The PDK used here is ASAP7 with modified .lib files: the timing, capacitance and power values were changed, while the .lef, .gds and wire RC files are unchanged. All results below are for the modified .lib, and differ from what the original PDK gives.

==> src/rtl/riscv_arb_pkg.sv <==
// Shared types and constants for the two-port memory arbiter.
//   arb_owner_t   : owner ID stored per outstanding transaction (D = LSU, I = fetch)
//   arb_state_t   : lock state of the arbiter
//   arb_cnt_width : width needed to count 0..depth outstanding transactions
package riscv_arb_pkg;

  typedef enum logic {OWN_D = 1'b0, OWN_I = 1'b1} arb_owner_t;
  typedef enum logic {ARB_IDLE = 1'b0, ARB_LOCKED = 1'b1} arb_state_t;

  function automatic int arb_cnt_width(int depth);
    return $clog2(depth + 1);
  endfunction

  localparam int ARB_MAX_OUTSTANDING = 2;
  localparam int ARB_CNT_W           = arb_cnt_width(ARB_MAX_OUTSTANDING);

endpackage

==> src/rtl/riscv_arb_owner_fifo.sv <==
// In-order owner FIFO: remembers which port owns each outstanding bus
// transaction so responses can be routed back.
//   clk_i, rstn_i : clock, asynchronous active-low reset
//   push, push_owner : record a newly accepted transaction
//   pop           : retire the oldest transaction (ignored when empty)
//   full, empty   : occupancy flags
//   head          : owner of the oldest outstanding transaction
module riscv_arb_owner_fifo
  import riscv_arb_pkg::*;
#(
  parameter int DEPTH = 2
) (
  input  logic       clk_i,
  input  logic       rstn_i,
  input  logic       push,
  input  arb_owner_t push_owner,
  input  logic       pop,
  output logic       full,
  output logic       empty,
  output arb_owner_t head
);

  localparam int PTR_W = (DEPTH > 1) ? $clog2(DEPTH) : 1;
  localparam int CNT_W = arb_cnt_width(DEPTH);

  arb_owner_t       mem [DEPTH];
  logic [PTR_W-1:0] wr_ptr_reg, rd_ptr_reg;
  logic [CNT_W-1:0] count_reg;
  logic             do_push, do_pop;

  // Explicit wrap keeps the pointers correct for any depth, including 1.
  function automatic logic [PTR_W-1:0] next_ptr(input logic [PTR_W-1:0] ptr);
    if (ptr == PTR_W'(DEPTH - 1)) return '0;
    return ptr + 1'b1;
  endfunction

  assign full    = (count_reg == CNT_W'(DEPTH));
  assign empty   = (count_reg == '0);
  assign do_push = push && !full;
  assign do_pop  = pop && !empty;
  assign head    = mem[rd_ptr_reg];

  always_ff @(posedge clk_i) begin
    if (do_push) mem[wr_ptr_reg] <= push_owner;
  end

  always_ff @(posedge clk_i or negedge rstn_i) begin
    if (!rstn_i) begin
      wr_ptr_reg <= '0;
      rd_ptr_reg <= '0;
      count_reg  <= '0;
    end else begin
      if (do_push) wr_ptr_reg <= next_ptr(wr_ptr_reg);
      if (do_pop)  rd_ptr_reg <= next_ptr(rd_ptr_reg);
      case ({do_push, do_pop})
        2'b10:   count_reg <= count_reg + 1'b1;
        2'b01:   count_reg <= count_reg - 1'b1;
        default: count_reg <= count_reg;
      endcase
    end
  end

endmodule

==> src/rtl/riscv_mem_arbiter.sv <==
// Two-port memory bus arbiter: LSU (D) and instruction fetch (I) share one
// req/gnt/rvalid bus port. Responses return in order and are routed by the
// owner FIFO.
//   clk_i, rstn_i        : clock, asynchronous active-low reset
//   d_*                  : LSU request/response port
//   i_*                  : fetch request/response port (read-only)
//   mem_*                : shared bus port
//   resp_err_o           : sticky, set by a response with nothing outstanding
module riscv_mem_arbiter
  import riscv_arb_pkg::*;
#(
  parameter int XLEN            = 32,
  parameter int MAX_OUTSTANDING = 2,
  parameter bit FIXED_PRIO      = 1'b0
) (
  input  logic              clk_i,
  input  logic              rstn_i,
  input  logic              d_req_i,
  input  logic              d_we_i,
  input  logic [XLEN/8-1:0] d_be_i,
  input  logic [XLEN-1:0]   d_addr_i,
  input  logic [XLEN-1:0]   d_wdata_i,
  output logic              d_gnt_o,
  output logic              d_rvalid_o,
  output logic [XLEN-1:0]   d_rdata_o,
  input  logic              i_req_i,
  input  logic [XLEN-1:0]   i_addr_i,
  output logic              i_gnt_o,
  output logic              i_rvalid_o,
  output logic [XLEN-1:0]   i_rdata_o,
  output logic              mem_req_o,
  output logic              mem_we_o,
  output logic [XLEN/8-1:0] mem_be_o,
  output logic [XLEN-1:0]   mem_addr_o,
  output logic [XLEN-1:0]   mem_wdata_o,
  input  logic              mem_gnt_i,
  input  logic              mem_rvalid_i,
  input  logic [XLEN-1:0]   mem_rdata_i,
  output logic              resp_err_o
);

  arb_state_t state_reg;
  arb_owner_t lock_owner_reg;
  arb_owner_t rr_ptr_reg;
  logic       resp_err_reg;

  arb_owner_t sel;
  arb_owner_t head;
  logic       sel_req, blocked, accept, full, empty;

  riscv_arb_owner_fifo #(.DEPTH(MAX_OUTSTANDING)) u_owner_fifo (
    .clk_i      (clk_i),
    .rstn_i     (rstn_i),
    .push       (accept),
    .push_owner (sel),
    .pop        (mem_rvalid_i),
    .full       (full),
    .empty      (empty),
    .head       (head)
  );

  // Blocking looks only at the registered count; a response retiring in the
  // same cycle does not free a slot until the next cycle.
  assign blocked = full;

  always_comb begin
    sel = OWN_D;
    if (state_reg == ARB_LOCKED)      sel = lock_owner_reg;
    else if (d_req_i && !i_req_i)     sel = OWN_D;
    else if (i_req_i && !d_req_i)     sel = OWN_I;
    else if (d_req_i && i_req_i)      sel = FIXED_PRIO ? OWN_D : rr_ptr_reg;
  end

  assign sel_req   = (sel == OWN_D) ? d_req_i : i_req_i;
  assign mem_req_o = sel_req && !blocked;
  assign accept    = mem_req_o && mem_gnt_i;
  assign d_gnt_o   = accept && (sel == OWN_D);
  assign i_gnt_o   = accept && (sel == OWN_I);

  always_comb begin
    if (sel == OWN_D) begin
      mem_we_o    = d_we_i;
      mem_be_o    = d_be_i;
      mem_addr_o  = d_addr_i;
      mem_wdata_o = d_wdata_i;
    end else begin
      mem_we_o    = 1'b0;
      mem_be_o    = '1;
      mem_addr_o  = i_addr_i;
      mem_wdata_o = '0;
    end
  end

  // Writes are routed by owner like reads, so stores retire on the D port.
  assign d_rvalid_o = mem_rvalid_i && !empty && (head == OWN_D);
  assign i_rvalid_o = mem_rvalid_i && !empty && (head == OWN_I);
  assign d_rdata_o  = mem_rdata_i;
  assign i_rdata_o  = mem_rdata_i;
  assign resp_err_o = resp_err_reg;

  always_ff @(posedge clk_i or negedge rstn_i) begin
    if (!rstn_i) begin
      state_reg      <= ARB_IDLE;
      lock_owner_reg <= OWN_D;
      rr_ptr_reg     <= OWN_D;
      resp_err_reg   <= 1'b0;
    end else begin
      case (state_reg)
        ARB_IDLE: begin
          if (mem_req_o && !mem_gnt_i) begin
            state_reg      <= ARB_LOCKED;
            lock_owner_reg <= sel;
          end
        end
        ARB_LOCKED: begin
          if (accept) state_reg <= ARB_IDLE;
        end
        default: state_reg <= ARB_IDLE;
      endcase
      if (accept) rr_ptr_reg <= (sel == OWN_D) ? OWN_I : OWN_D;
      if (mem_rvalid_i && empty) resp_err_reg <= 1'b1;
    end
  end

  // A locked requester must keep requesting until it is accepted.
  a_lock_req_held: assert property (@(posedge clk_i) disable iff (!rstn_i)
    (state_reg == ARB_LOCKED) |-> sel_req);

endmodule
==> config.mk <==
export PLATFORM = asap7
export DESIGN_NAME = riscv_mem_arbiter
export DESIGN_NICKNAME = d
export VERILOG_FILES = /design/src/rtl/riscv_arb_pkg.sv /design/src/rtl/riscv_arb_owner_fifo.sv /design/src/rtl/riscv_mem_arbiter.sv
export SDC_FILE = /design/constraint.sdc
export NUM_CORES = 1
export LEC_CHECK = 0
export BC_NLDM_LIB_FILES = /design/modified/asap7sc7p5t_AO_RVT_FF_nldm_211120.lib /design/modified/asap7sc7p5t_INVBUF_RVT_FF_nldm_220122.lib /design/modified/asap7sc7p5t_OA_RVT_FF_nldm_211120.lib /design/modified/asap7sc7p5t_SIMPLE_RVT_FF_nldm_211120.lib /design/modified/asap7sc7p5t_SEQ_RVT_FF_nldm_220123.lib
export CORE_AREA = 0.5 0.5 9.2 9.4
export CORNER = BC
export CTS_CLUSTER_SIZE = 14
export DETAILED_ROUTE_END_ITERATION = 7
export DIE_AREA = 0 0 9.7 9.9
export DONT_BUFFER_PORTS = 1
export PLACE_DENSITY = 0.52
export SLEW_MARGIN = 20
export SYNTH_ARGS = -nofsm -noshare
export SYNTH_HDL_FRONTEND = slang
export SYNTH_HIERARCHICAL = 1
export SYNTH_MINIMUM_KEEP_SIZE = 0
export SYNTH_SLANG_ARGS = --single-unit
==> constraint.sdc <==
# times in ps, capacitances in fF
create_clock -name clk_i -period 650 [get_ports clk_i]
set_input_delay 32.5 -clock clk_i [delete_from_list [all_inputs] [get_ports clk_i]]
set_output_delay 32.5 -clock clk_i [all_outputs]
set_load 2 [all_outputs]
==> asap7_excerpts/config.mk <==
# Excerpt of asap7/config.mk
# A value set with ?= is a default, which the design's own settings replace.
export DONT_USE_CELLS          = *x1p*_ASAP7* *xp*_ASAP7*
export DONT_USE_CELLS          += SDF* ICG*
export PLACE_DENSITY ?= 0.60
export MIN_ROUTING_LAYER       ?= M2
export MIN_CLK_ROUTING_LAYER   ?= M4
export MAX_ROUTING_LAYER       ?= M7
==> asap7_excerpts/tech.lef <==
# Excerpt of asap7/lef/asap7_tech_1x_201209.lef
LAYER M2
  TYPE ROUTING ;
  DIRECTION HORIZONTAL ;
  WIDTH 0.018 ;
  PITCH 0.045 0.036 ;
END M2
LAYER M3
  TYPE ROUTING ;
  DIRECTION VERTICAL ;
  PITCH 0.036 ;
  WIDTH 0.018 ;
END M3
LAYER M4
  TYPE ROUTING ;
  DIRECTION HORIZONTAL ;
  PITCH 0.048 ;
  WIDTH 0.024 ;
END M4
LAYER M5
  TYPE ROUTING ;
  DIRECTION VERTICAL ;
  PITCH 0.048 ;
  WIDTH 0.024 ;
END M5
LAYER M6
  TYPE ROUTING ;
  DIRECTION HORIZONTAL ;
  PITCH 0.064 ;
  WIDTH 0.032 ;
END M6
LAYER M7
  TYPE ROUTING ;
  DIRECTION VERTICAL ;
  PITCH 0.064 ;
  WIDTH 0.032 ;
  TYPE ROUTING ;
  DIRECTION VERTICAL ;
END M7
# Excerpt of asap7/lef/asap7sc7p5t_28_R_1x_220121a.lef
SITE asap7sc7p5t
  CLASS CORE ;
  SIZE 0.054 BY 0.270 ;
END asap7sc7p5t
==> asap7_excerpts/setRC.tcl <==
# Excerpt of asap7/setRC.tcl
# kohm/um and fF/um, for estimates until the routed wires are extracted.
set_layer_rc -layer M2 -resistance 4.62311E-02 -capacitance 1.84542E-01
set_layer_rc -layer M3 -resistance 3.63251E-02 -capacitance 1.53955E-01
set_layer_rc -layer M4 -resistance 2.03083E-02 -capacitance 1.89434E-01
set_layer_rc -layer M5 -resistance 1.93005E-02 -capacitance 1.71593E-01
set_layer_rc -layer M6 -resistance 1.18619E-02 -capacitance 1.76146E-01
set_layer_rc -layer M7 -resistance 1.25311E-02 -capacitance 1.47030E-01
set_wire_rc -signal -resistance 3.23151E-02 -capacitance 1.73323E-01
set_wire_rc -clock -resistance 5.13971E-02 -capacitance 1.44549E-01
==> asap7_excerpts/modified/cells.lib <==
/* modified .lib: these are not the original PDK's values */
/* An excerpt, not the whole library; the values are the modified ones that the flow read. Cells:
   for some kinds of gate, the type with the most total area after synthesis. It also covers part of
   the worst setup path after layout. Some of that path's arcs have their delay table, with only the
   index points near the path's slews and loads. Of an arc's conditions, only those that set its
   delay on the path are kept. Further tables are examples, with their first few index points only.
   All files have the units and conditions of the first. Everything else is left out. */
/* /design/modified/asap7sc7p5t_AO_RVT_FF_nldm_211120.lib (modified) */
library (asap7sc7p5t_AO_RVT_FF_nldm_211120) {
  delay_model : table_lookup;
  capacitive_load_unit (1,ff);
  leakage_power_unit : "1pW";
  time_unit : "1ps";
  voltage_unit : "1V";
  nom_voltage : 0.77;
  lu_table_template (delay_template_7x7_x1) {
    variable_1 : input_net_transition;
    variable_2 : total_output_net_capacitance;
  }
  power_lut_template (power_template_7x7_x1) {
    variable_1 : input_transition_time;
    variable_2 : total_output_net_capacitance;
  }
  cell (AO21x1_ASAP7_75t_R) {
    area : 0.08748;
    leakage_power () {
      value : 72.9934;
    }
    pin (Y) {
      direction : output;
      function : "(A1 * A2) + (B)";
      max_capacitance : 46.08;
      timing () {
        related_pin : "A1";
        timing_sense : positive_unate;
        timing_type : combinational;
        cell_rise (delay_template_7x7_x1) {
          index_1 ("5, 10");
          index_2 ("0.72, 1.44");
          values ( \
            "17.843, 21.1346", \
            "19.1135, 22.4105" \
          );
        }
      }
      internal_power () {
        related_pin : "B";
        when : "(!A1 * !A2)";
        rise_power (power_template_7x7_x1) {
          index_1 ("5, 10");
          index_2 ("0.72, 1.44, 2.88");
          values ( \
            "0.210511, 0.220415, 0.229003", \
            "0.200404, 0.208553, 0.217442" \
          );
        }
      }
    }
    pin (A1) {
      direction : input;
      capacitance : 0.80601;
      rise_capacitance : 0.80601;
      fall_capacitance : 0.795076;
    }
    pin (A2) {
      direction : input;
      capacitance : 0.824425;
      rise_capacitance : 0.824425;
      fall_capacitance : 0.824201;
    }
    pin (B) {
      direction : input;
      capacitance : 0.824802;
      rise_capacitance : 0.814863;
      fall_capacitance : 0.824802;
    }
  }
}
/* /design/modified/asap7sc7p5t_INVBUF_RVT_FF_nldm_220122.lib (modified) */
library (asap7sc7p5t_INVBUF_RVT_FF_nldm_211120) {
  lu_table_template (delay_template_7x7_x1) {
    variable_1 : input_net_transition;
    variable_2 : total_output_net_capacitance;
  }
  power_lut_template (power_template_7x7_x1) {
    variable_1 : input_transition_time;
    variable_2 : total_output_net_capacitance;
  }
  cell (BUFx2_ASAP7_75t_R) {
    area : 0.0729;
    leakage_power () {
      value : 66.9735;
    }
    pin (Y) {
      direction : output;
      function : "A";
      max_capacitance : 92.16;
      internal_power () {
        related_pin : "A";
        rise_power (power_template_7x7_x1) {
          index_1 ("5, 10");
          index_2 ("1.44, 2.88, 5.76");
          values ( \
            "0.238825, 0.249724, 0.261292", \
            "0.231677, 0.241167, 0.252179" \
          );
        }
      }
    }
    pin (A) {
      direction : input;
      capacitance : 0.784777;
      rise_capacitance : 0.784777;
      fall_capacitance : 0.78432;
    }
  }
  cell (BUFx3_ASAP7_75t_R) {
    area : 0.08748;
    pin (Y) {
      direction : output;
      function : "A";
      max_capacitance : 92.16;
      timing () {
        related_pin : "A";
        timing_sense : positive_unate;
        timing_type : combinational;
        cell_rise (delay_template_7x7_x1) {
          index_1 ("10, 20");
          index_2 ("23.04, 46.08, 92.16");
          values ( \
            "36.581, 59.0098, 103.787", \
            "39.5405, 61.9862, 106.758" \
          );
        }
      }
    }
    pin (A) {
      direction : input;
      capacitance : 0.943178;
      rise_capacitance : 0.942978;
      fall_capacitance : 0.943178;
    }
  }
  cell (INVx1_ASAP7_75t_R) {
    area : 0.04374;
    leakage_power () {
      value : 49.5766;
    }
    pin (Y) {
      direction : output;
      function : "!A";
      max_capacitance : 46.08;
      timing () {
        related_pin : "A";
        timing_sense : negative_unate;
        timing_type : combinational;
        cell_rise (delay_template_7x7_x1) {
          index_1 ("20, 40");
          index_2 ("0.72, 1.44, 2.88, 5.76");
          values ( \
            "9.12066, 12.1323, 16.878, 24.8618", \
            "12.1617, 16.1555, 22.5127, 32.139" \
          );
        }
      }
    }
    pin (A) {
      direction : input;
      capacitance : 0.868319;
      rise_capacitance : 0.868271;
      fall_capacitance : 0.868319;
    }
  }
}
/* /design/modified/asap7sc7p5t_OA_RVT_FF_nldm_211120.lib (modified) */
library (asap7sc7p5t_OA_RVT_FF_nldm_211120) {
  lu_table_template (delay_template_7x7_x1) {
    variable_1 : input_net_transition;
    variable_2 : total_output_net_capacitance;
  }
  cell (OA211x2_ASAP7_75t_R) {
    area : 0.11664;
    leakage_power () {
      value : 143.93;
    }
    pin (Y) {
      direction : output;
      function : "(A1 * B * C) + (A2 * B * C)";
      max_capacitance : 92.16;
    }
    pin (A1) {
      direction : input;
      capacitance : 0.763044;
      rise_capacitance : 0.756661;
      fall_capacitance : 0.763044;
    }
    pin (A2) {
      direction : input;
      capacitance : 0.804291;
      rise_capacitance : 0.803794;
      fall_capacitance : 0.804291;
    }
    pin (B) {
      direction : input;
      capacitance : 0.616194;
      rise_capacitance : 0.616194;
      fall_capacitance : 0.60671;
    }
    pin (C) {
      direction : input;
      capacitance : 0.630638;
      rise_capacitance : 0.630638;
      fall_capacitance : 0.61919;
    }
  }
  cell (OA31x2_ASAP7_75t_R) {
    area : 0.2187;
    pin (Y) {
      direction : output;
      function : "(A1 * B1) + (A2 * B1) + (A3 * B1)";
      max_capacitance : 92.16;
      timing () {
        related_pin : "B1";
        timing_sense : positive_unate;
        timing_type : combinational;
        when : "(A1 * !A2 * !A3)";
        cell_rise (delay_template_7x7_x1) {
          index_1 ("10, 20");
          index_2 ("1.44, 2.88");
          values ( \
            "33.0615, 37.2089", \
            "35.9686, 40.1154" \
          );
        }
      }
    }
    pin (A1) {
      direction : input;
      capacitance : 1.37737;
      rise_capacitance : 1.35181;
      fall_capacitance : 1.37737;
    }
    pin (A2) {
      direction : input;
      capacitance : 1.38344;
      rise_capacitance : 1.36101;
      fall_capacitance : 1.38344;
    }
    pin (A3) {
      direction : input;
      capacitance : 1.63375;
      rise_capacitance : 1.63375;
      fall_capacitance : 1.63151;
    }
    pin (B1) {
      direction : input;
      capacitance : 0.784191;
      rise_capacitance : 0.784191;
      fall_capacitance : 0.773582;
    }
  }
}
/* /design/modified/asap7sc7p5t_SIMPLE_RVT_FF_nldm_211120.lib (modified) */
library (asap7sc7p5t_SIMPLE_RVT_FF_nldm_250407) {
  lu_table_template (delay_template_7x7) {
    variable_1 : input_net_transition;
    variable_2 : total_output_net_capacitance;
  }
  power_lut_template (power_template_7x7) {
    variable_1 : input_transition_time;
    variable_2 : total_output_net_capacitance;
  }
  cell (AND2x2_ASAP7_75t_R) {
    area : 0.08748;
    cell_leakage_power : 72.1977;
    leakage_power () {
      value : 72.1977;
    }
    pin (Y) {
      direction : output;
      function : "(A * B)";
      max_capacitance : 92.16;
      timing () {
        related_pin : "A";
        timing_sense : positive_unate;
        timing_type : combinational;
        cell_rise (delay_template_7x7) {
          index_1 ("5, 10");
          index_2 ("1.44, 2.88, 5.76");
          values ( \
            "22.4295, 26.2701, 32.8952", \
            "23.9266, 27.7635, 34.3799" \
          );
        }
      }
      internal_power () {
        related_pin : "B";
        rise_power (power_template_7x7) {
          index_1 ("5, 10");
          index_2 ("1.44, 2.88");
          values ( \
            "0.577474, 0.596758", \
            "0.568742, 0.585598" \
          );
        }
      }
    }
    pin (A) {
      direction : input;
      capacitance : 0.63339;
      rise_capacitance : 0.63339;
      fall_capacitance : 0.620744;
    }
    pin (B) {
      direction : input;
      capacitance : 0.646252;
      rise_capacitance : 0.645276;
      fall_capacitance : 0.646252;
    }
  }
  cell (NAND2x1_ASAP7_75t_R) {
    area : 0.08748;
    cell_leakage_power : 62.7996;
    leakage_power () {
      value : 62.7996;
    }
    pin (Y) {
      direction : output;
      function : "(!A) + (!B)";
      max_capacitance : 46.08;
      timing () {
        related_pin : "A";
        timing_sense : negative_unate;
        timing_type : combinational;
        cell_rise (delay_template_7x7) {
          index_1 ("5, 10");
          index_2 ("0.72, 1.44, 2.88");
          values ( \
            "10.159, 12.7819, 17.8806", \
            "12.3061, 14.9447, 20.0781" \
          );
        }
      }
    }
    pin (A) {
      direction : input;
      capacitance : 1.32715;
      rise_capacitance : 1.32715;
      fall_capacitance : 1.28573;
    }
    pin (B) {
      direction : input;
      capacitance : 1.32908;
      rise_capacitance : 1.3271;
      fall_capacitance : 1.32908;
    }
  }
  cell (NOR2x1_ASAP7_75t_R) {
    area : 0.08748;
    cell_leakage_power : 46.7904;
    leakage_power () {
      value : 46.7904;
    }
    pin (Y) {
      direction : output;
      function : "(!A * !B)";
      max_capacitance : 46.08;
      timing () {
        related_pin : "A";
        timing_sense : negative_unate;
        timing_type : combinational;
        cell_rise (delay_template_7x7) {
          index_1 ("5, 10, 20");
          index_2 ("0.72, 1.44, 2.88");
          values ( \
            "7.20765, 9.21438, 13.1393", \
            "8.5023, 10.5731, 14.5176", \
            "10.1702, 12.6392, 17.0222" \
          );
        }
      }
    }
    pin (A) {
      direction : input;
      capacitance : 1.42717;
      rise_capacitance : 1.3791;
      fall_capacitance : 1.42717;
    }
    pin (B) {
      direction : input;
      capacitance : 1.44649;
      rise_capacitance : 1.44649;
      fall_capacitance : 1.44392;
    }
  }
  cell (OR2x2_ASAP7_75t_R) {
    area : 0.08748;
    cell_leakage_power : 102.527;
    leakage_power () {
      value : 102.527;
    }
    pin (Y) {
      direction : output;
      function : "(A) + (B)";
      max_capacitance : 92.16;
      timing () {
        related_pin : "B";
        timing_sense : positive_unate;
        timing_type : combinational;
        cell_rise (delay_template_7x7) {
          index_1 ("20, 40, 80");
          index_2 ("1.44, 2.88");
          values ( \
            "24.947, 28.2271", \
            "30.3565, 33.725", \
            "37.4783, 41.0063" \
          );
        }
      }
    }
    pin (A) {
      direction : input;
      capacitance : 0.671719;
      rise_capacitance : 0.656968;
      fall_capacitance : 0.671719;
    }
    pin (B) {
      direction : input;
      capacitance : 0.669289;
      rise_capacitance : 0.669289;
      fall_capacitance : 0.668621;
    }
  }
  cell (TIEHIx1_ASAP7_75t_R) {
    area : 0.04374;
    cell_leakage_power : 0.717822;
    leakage_power () {
      value : 0.717822;
    }
    pin (H) {
      direction : output;
      function : "1";
    }
  }
  cell (XNOR2x2_ASAP7_75t_R) {
    area : 0.16038;
    cell_leakage_power : 114.23;
    leakage_power () {
      value : 114.23;
    }
    pin (Y) {
      direction : output;
      function : "(A * B) + (!A * !B)";
      max_capacitance : 92.16;
      timing () {
        related_pin : "A";
        timing_sense : non_unate;
        timing_type : combinational;
        cell_rise (delay_template_7x7) {
          index_1 ("5, 10");
          index_2 ("1.44, 2.88");
          values ( \
            "25.2971, 28.0633", \
            "26.7067, 29.4795" \
          );
        }
      }
    }
    pin (A) {
      direction : input;
      capacitance : 1.11471;
      rise_capacitance : 1.1081;
      fall_capacitance : 1.11471;
    }
    pin (B) {
      direction : input;
      capacitance : 1.04477;
      rise_capacitance : 1.04477;
      fall_capacitance : 0.945764;
    }
  }
}
/* /design/modified/asap7sc7p5t_SEQ_RVT_FF_nldm_220123.lib (modified) */
library (asap7sc7p5t_SEQ_RVT_FF_nldm_220123) {
  lu_table_template (delay_template_7x7) {
    variable_1 : input_net_transition;
    variable_2 : total_output_net_capacitance;
  }
  cell (DFFASRHQNx1_ASAP7_75t_R) {
    area : 0.37908;
    leakage_power () {
      value : 163.977;
    }
    pin (QN) {
      direction : output;
      function : "IQN";
      max_capacitance : 46.08;
      timing () {
        related_pin : "CLK";
        timing_sense : non_unate;
        timing_type : rising_edge;
        cell_rise (delay_template_7x7) {
          index_1 ("10, 20");
          index_2 ("2.88, 5.76");
          values ( \
            "66.4884, 79.9381", \
            "70.2521, 83.7059" \
          );
        }
      }
    }
    pin (CLK) {
      direction : input;
      capacitance : 0.593719;
      rise_capacitance : 0.593719;
      fall_capacitance : 0.59349;
    }
    pin (D) {
      direction : input;
      capacitance : 0.735646;
      rise_capacitance : 0.735646;
      fall_capacitance : 0.732203;
    }
    pin (RESETN) {
      direction : input;
      capacitance : 0.947433;
      rise_capacitance : 0.947433;
      fall_capacitance : 0.944358;
    }
    pin (SETN) {
      direction : input;
      capacitance : 1.37406;
      rise_capacitance : 1.37129;
      fall_capacitance : 1.37406;
    }
    ff (IQN,IQNN) {
      clear : "!SETN";
      clocked_on : "CLK";
      next_state : "!D";
      preset : "!RESETN";
    }
  }
}
The following results are with the modified .lib, not the original.
Cells and area after synthesis, for the excerpt's cell types

Instances and area:

| cell type        | number | area (µm²) |
|---|---|---|
| AND2x2           | 68     | 5.949 |
| BUFx2            | 71     | 5.176 |
| AO21x1           | 39     | 3.412 |
| DFFASRHQNx1      | 8      | 3.033 |
| OR2x2            | 7      | 0.612 |
| INVx1            | 12     | 0.525 |
| NAND2x1          | 4      | 0.350 |
| NOR2x1           | 4      | 0.350 |
| OA211x2          | 3      | 0.350 |
| OA31x2           | 1      | 0.219 |
| XNOR2x2          | 1      | 0.160 |
| BUFx3            | 1      | 0.087 |
| TIEHIx1          | 2      | 0.087 |
| other types (14) | 22     | 2.901 |
| total            | 243    | 23.211 |

Cell delays on the worst setup path of the routed design

With extracted wires. A load is pins plus wire; the timer also models wire resistance, so a delay can differ from the table's value at that load.

Kind: register to output
Launch clock arrival: 34.4 ps

Arcs:

| cell type   | arc     | edge in and out | input wire delay (ps) | input transition (ps) | fanout | output load (fF) | cell delay (ps) | arrival at the output (ps) |
|---|---|---|---|---|---|---|---|---|
| DFFASRHQNx1 | CLK->QN | rise->rise      | 0.0                   | 18.5                  | 4      | 4.56             | 77.4            | 111.8 |
| OR2x2       | B->Y    | rise->rise      | 0.3                   | 53.4                  | 1      | 0.85             | 31.3            | 143.4 |
| OA31x2      | B1->Y   | rise->rise      | 0.1                   | 10.5                  | 1      | 0.99             | 31.9            | 175.4 |
| BUFx3       | A->Y    | rise->rise      | 0.1                   | 12.6                  | 66     | 49.07            | 40.0            | 215.4 |
| INVx2       | A->Y    | rise->fall      | 42.4                  | 174.5                 | 41     | 38.48            | 93.3            | 351.1 |
| OR4x1       | B->Y    | fall->fall      | 15.0                  | 159.2                 | 2      | 3.08             | 77.9            | 444.0 |
| INVx1       | A->Y    | fall->rise      | 0.1                   | 34.2                  | 1      | 2.24             | 18.2            | 462.3 |

Data arrival time: 462.5 ps
Required time: 617.5 ps
Setup slack: 155.0 ps

The following results are with the modified .lib, not the original.
==> results.txt <==
Worst endpoint required time - 618 ps
Adder-cell area share of the yosys netlist - 0
First-pass GRT wire length - 878 um
Crit-path cells - OR2x2 -> OA31x2 -> BUFx3 -> INVx2 -> OR4x1 -> INVx1
Hpwl dp - 526.6 um
Clock sink count - 10
Total Routed Length - 616 um
Flop-to-flop setup slack - 209 ps
Placed Area - 19.73 sq um
Max rail drop VDD - 0.002443 V
Design Area, Final - 20.34 sq um
Sequential fraction of the synthesis area - 0.1558
FF+latch area - 3.616 sq um
GR Overflow Total - 0
Post-Syn Instances - 243
Worst-path clk slew - 20 ps
Ys flop type - DFFASRHQNx1
Finish-stage setup viols - 0
Multi-input gate area - 13.14 sq um
LEAKAGE - 11.51 nW
Ranking of synthesized cells by area - AND2x2, BUFx2, AO21x1, DFFASRHQNx1, OR2x2
Share of cells above drive strength 1 - 0.5275
Yosys top cell by area - AND2x2
Avg Synthesized Cell Area - 0.09552 sq um
RSZ-0062 raised after global routing - no
Slew @ Worst Pin - 175.4 ps
Crit. Startpoint - lock_owner_reg$_DFFE_PN0P_
Via count - 1,705
Share of the synthesized area in the top cell type - 0.2563
Max Cap Viol - 0
Min Tclk post-route - 495.0 ps
Placeable Area - 74.65 sq um
Initial Util - 0.3109
Largest stage delay, worst path - 93 ps
Pwr Total - 0.3877 mW
Die area - 96.03 sq um
Fin Setup TNS - 0 ps
CP Capture Point - d_gnt_o
Crit Path Max Fanout - 66
Clock Skews - 2.256 ps
Synth Cell Area - 23.21 sq um
Simple-gate share of the synthesized area - 0.3524
Nets - 322
Synth top cells by count - BUFx2, AND2x2, AO21x1
CP startpoint kind - flip-flop
# H-tree levels - 1
Crit Path Class - reg -> out
Largest net degree at the start of global routing - 67
Initial DRT Pass Iterations - 2
Period utilization - 0.7615
Seq cells post-synth - 10
Compound-cell area share of the yosys netlist - 0.1997
Ys Warns - 33
Num rows - 32
Die H - 9.900 um
Slowest CP cell - INVx2
TritonCTS clock tree - built
Worst r2r src - lock_owner_reg$_DFFE_PN0P_
Antenna Violating Nets Remaining - 0
Xor/xnor share of the synthesized area - 0.01382
Setup Fix Bufs, Post-CTS - 0
Clk buf depth - 2
Synthesis-to-layout area growth - -12.37%
Vias per Instance - 6.931
Drt first-iter violations - 9
Crit path depth - 6
CTS root buf - BUFx2
CP delay by family, top - buffers and inverters
Pins Over Slew Limit - 0
Count leader, synth - BUFx2
Drt drc - 0
Fmax achieved - 2020 MHz
Vias in the first global route - 1,730
Hold Slack - 0.9079 ps
Worst r2r dst - rr_ptr_reg$_DFFE_PN0P_
Yosys cell types - 27
Die width - 9.700 um
Final Hold Viols - 0
Worst Path Buf+Inv - 3
Worst-skew pair later-pin latency - 35 ps
# fillers - 377
Total track usage - 0.07241
Worst EP arrival - 463 ps
Crit end category - output pin
CTS Buf Count - 3
Relative slew margins - 0.4519
IO Port Bufs - 0
Antenna cells - 0
Utilization after layout - 0.2725
Asr flop ratio synth - 0.8000
Pwr dens - 19,060 nW/um^2
Combinational family with the most area after synthesis - simple AND/OR/NAND/NOR gates
Status - finished clean
Worst hold path class - in -> async
Reg2reg path depth - 6
Num ports - 278
Routed WL per cell - 2.504 um
RD Place Congestion - 0.5294
Post-cts resize count - 0
==> report_power, final <==
group	internal, mW	total [mW]	switching [mW]
registers	0.0563	0.0706	0.0143
logic	0.144	0.293	0.149
clock network	0.0138	0.0239	0.0101
total	0.214	0.388	0.173
==> cells in the final DEF (no fill, tap or decap), types with 3 or more instances in the layout <==
master and n:
AND2x2 68, AO21x1 39, BUFx2 6, DFFASRHQNx1 8, INVx1 12, NAND2x1 4, NOR2x1 4, OA211x2 3
OA21x2 3, OR2x2 7, TIEHIx1 8
==> cell type report <==
class,count,share of cell area
multi-input combinational,142,0.6459
sequential,10,0.1778
tap,64,0.09176
inverter,14,0.03297
clock buffer,4,0.01935
tie,8,0.01720
timing repair buffer,4,0.01505
==> worst min path at each step <==
stage	start	end	slack, ps
finish	rstn_i	resp_err_o$_DFFE_PN0P_	0.9
global route	rstn_i	lock_owner_reg$_DFFE_PN0P_	0.4
CTS	rstn_i	rr_ptr_reg$_DFFE_PN0P_	0.6
detailed placement	rstn_i	state_reg$_DFF_PN0_	9
global placement	rstn_i	lock_owner_reg$_DFFE_PN0P_	9
floorplan	rstn_i	lock_owner_reg$_DFFE_PN0P_	9
==> logic make-up (layout without fill, tap and decap cells) <==
| kind of cell | count (synthesis) | after routing |
|---|---|---|
| and+or+nand+nor | 91 | 91 |
| buffers and inverters | 89 | 22 |
| AOI/OAI and AO/OA | 49 | 49 |
| DFF | 10 | 10 |
| other | 2 | 8 |
| xor gates and xnor gates | 2 | 2 |
==> routing by layer <==
metal	routed length (um)	up-vias	GRT usage	part of all wire
M7	0	-	0	0
M6	18	0	0.02473	0.029
M5	65	54	0.03077	0.11
M4	145	139	0.08164	0.24
M3	202	222	0.1099	0.33
M2	183	720	0.1275	0.30
M1	-	570	-	-
==> metrics by stage <==
stage / cells / setup WS, ps
2_1_floorplan: 249 / 338.4
3_3_place_gp: 239 / 235.5
3_5_place_dp: 239 / 237.9
4_1_cts: 246 / 194.9
5_1_grt: 246 / 144.1
6_report: 246 / 155.0
==> what timing repair did <==
action / 4_1_cts / 5_1_grt
endpoints found under the setup margin: 0 / 0
endpoints found under the hold margin: 9 / 0
hold buffers: 3 / 0
(Power assumes the default switching activity.)
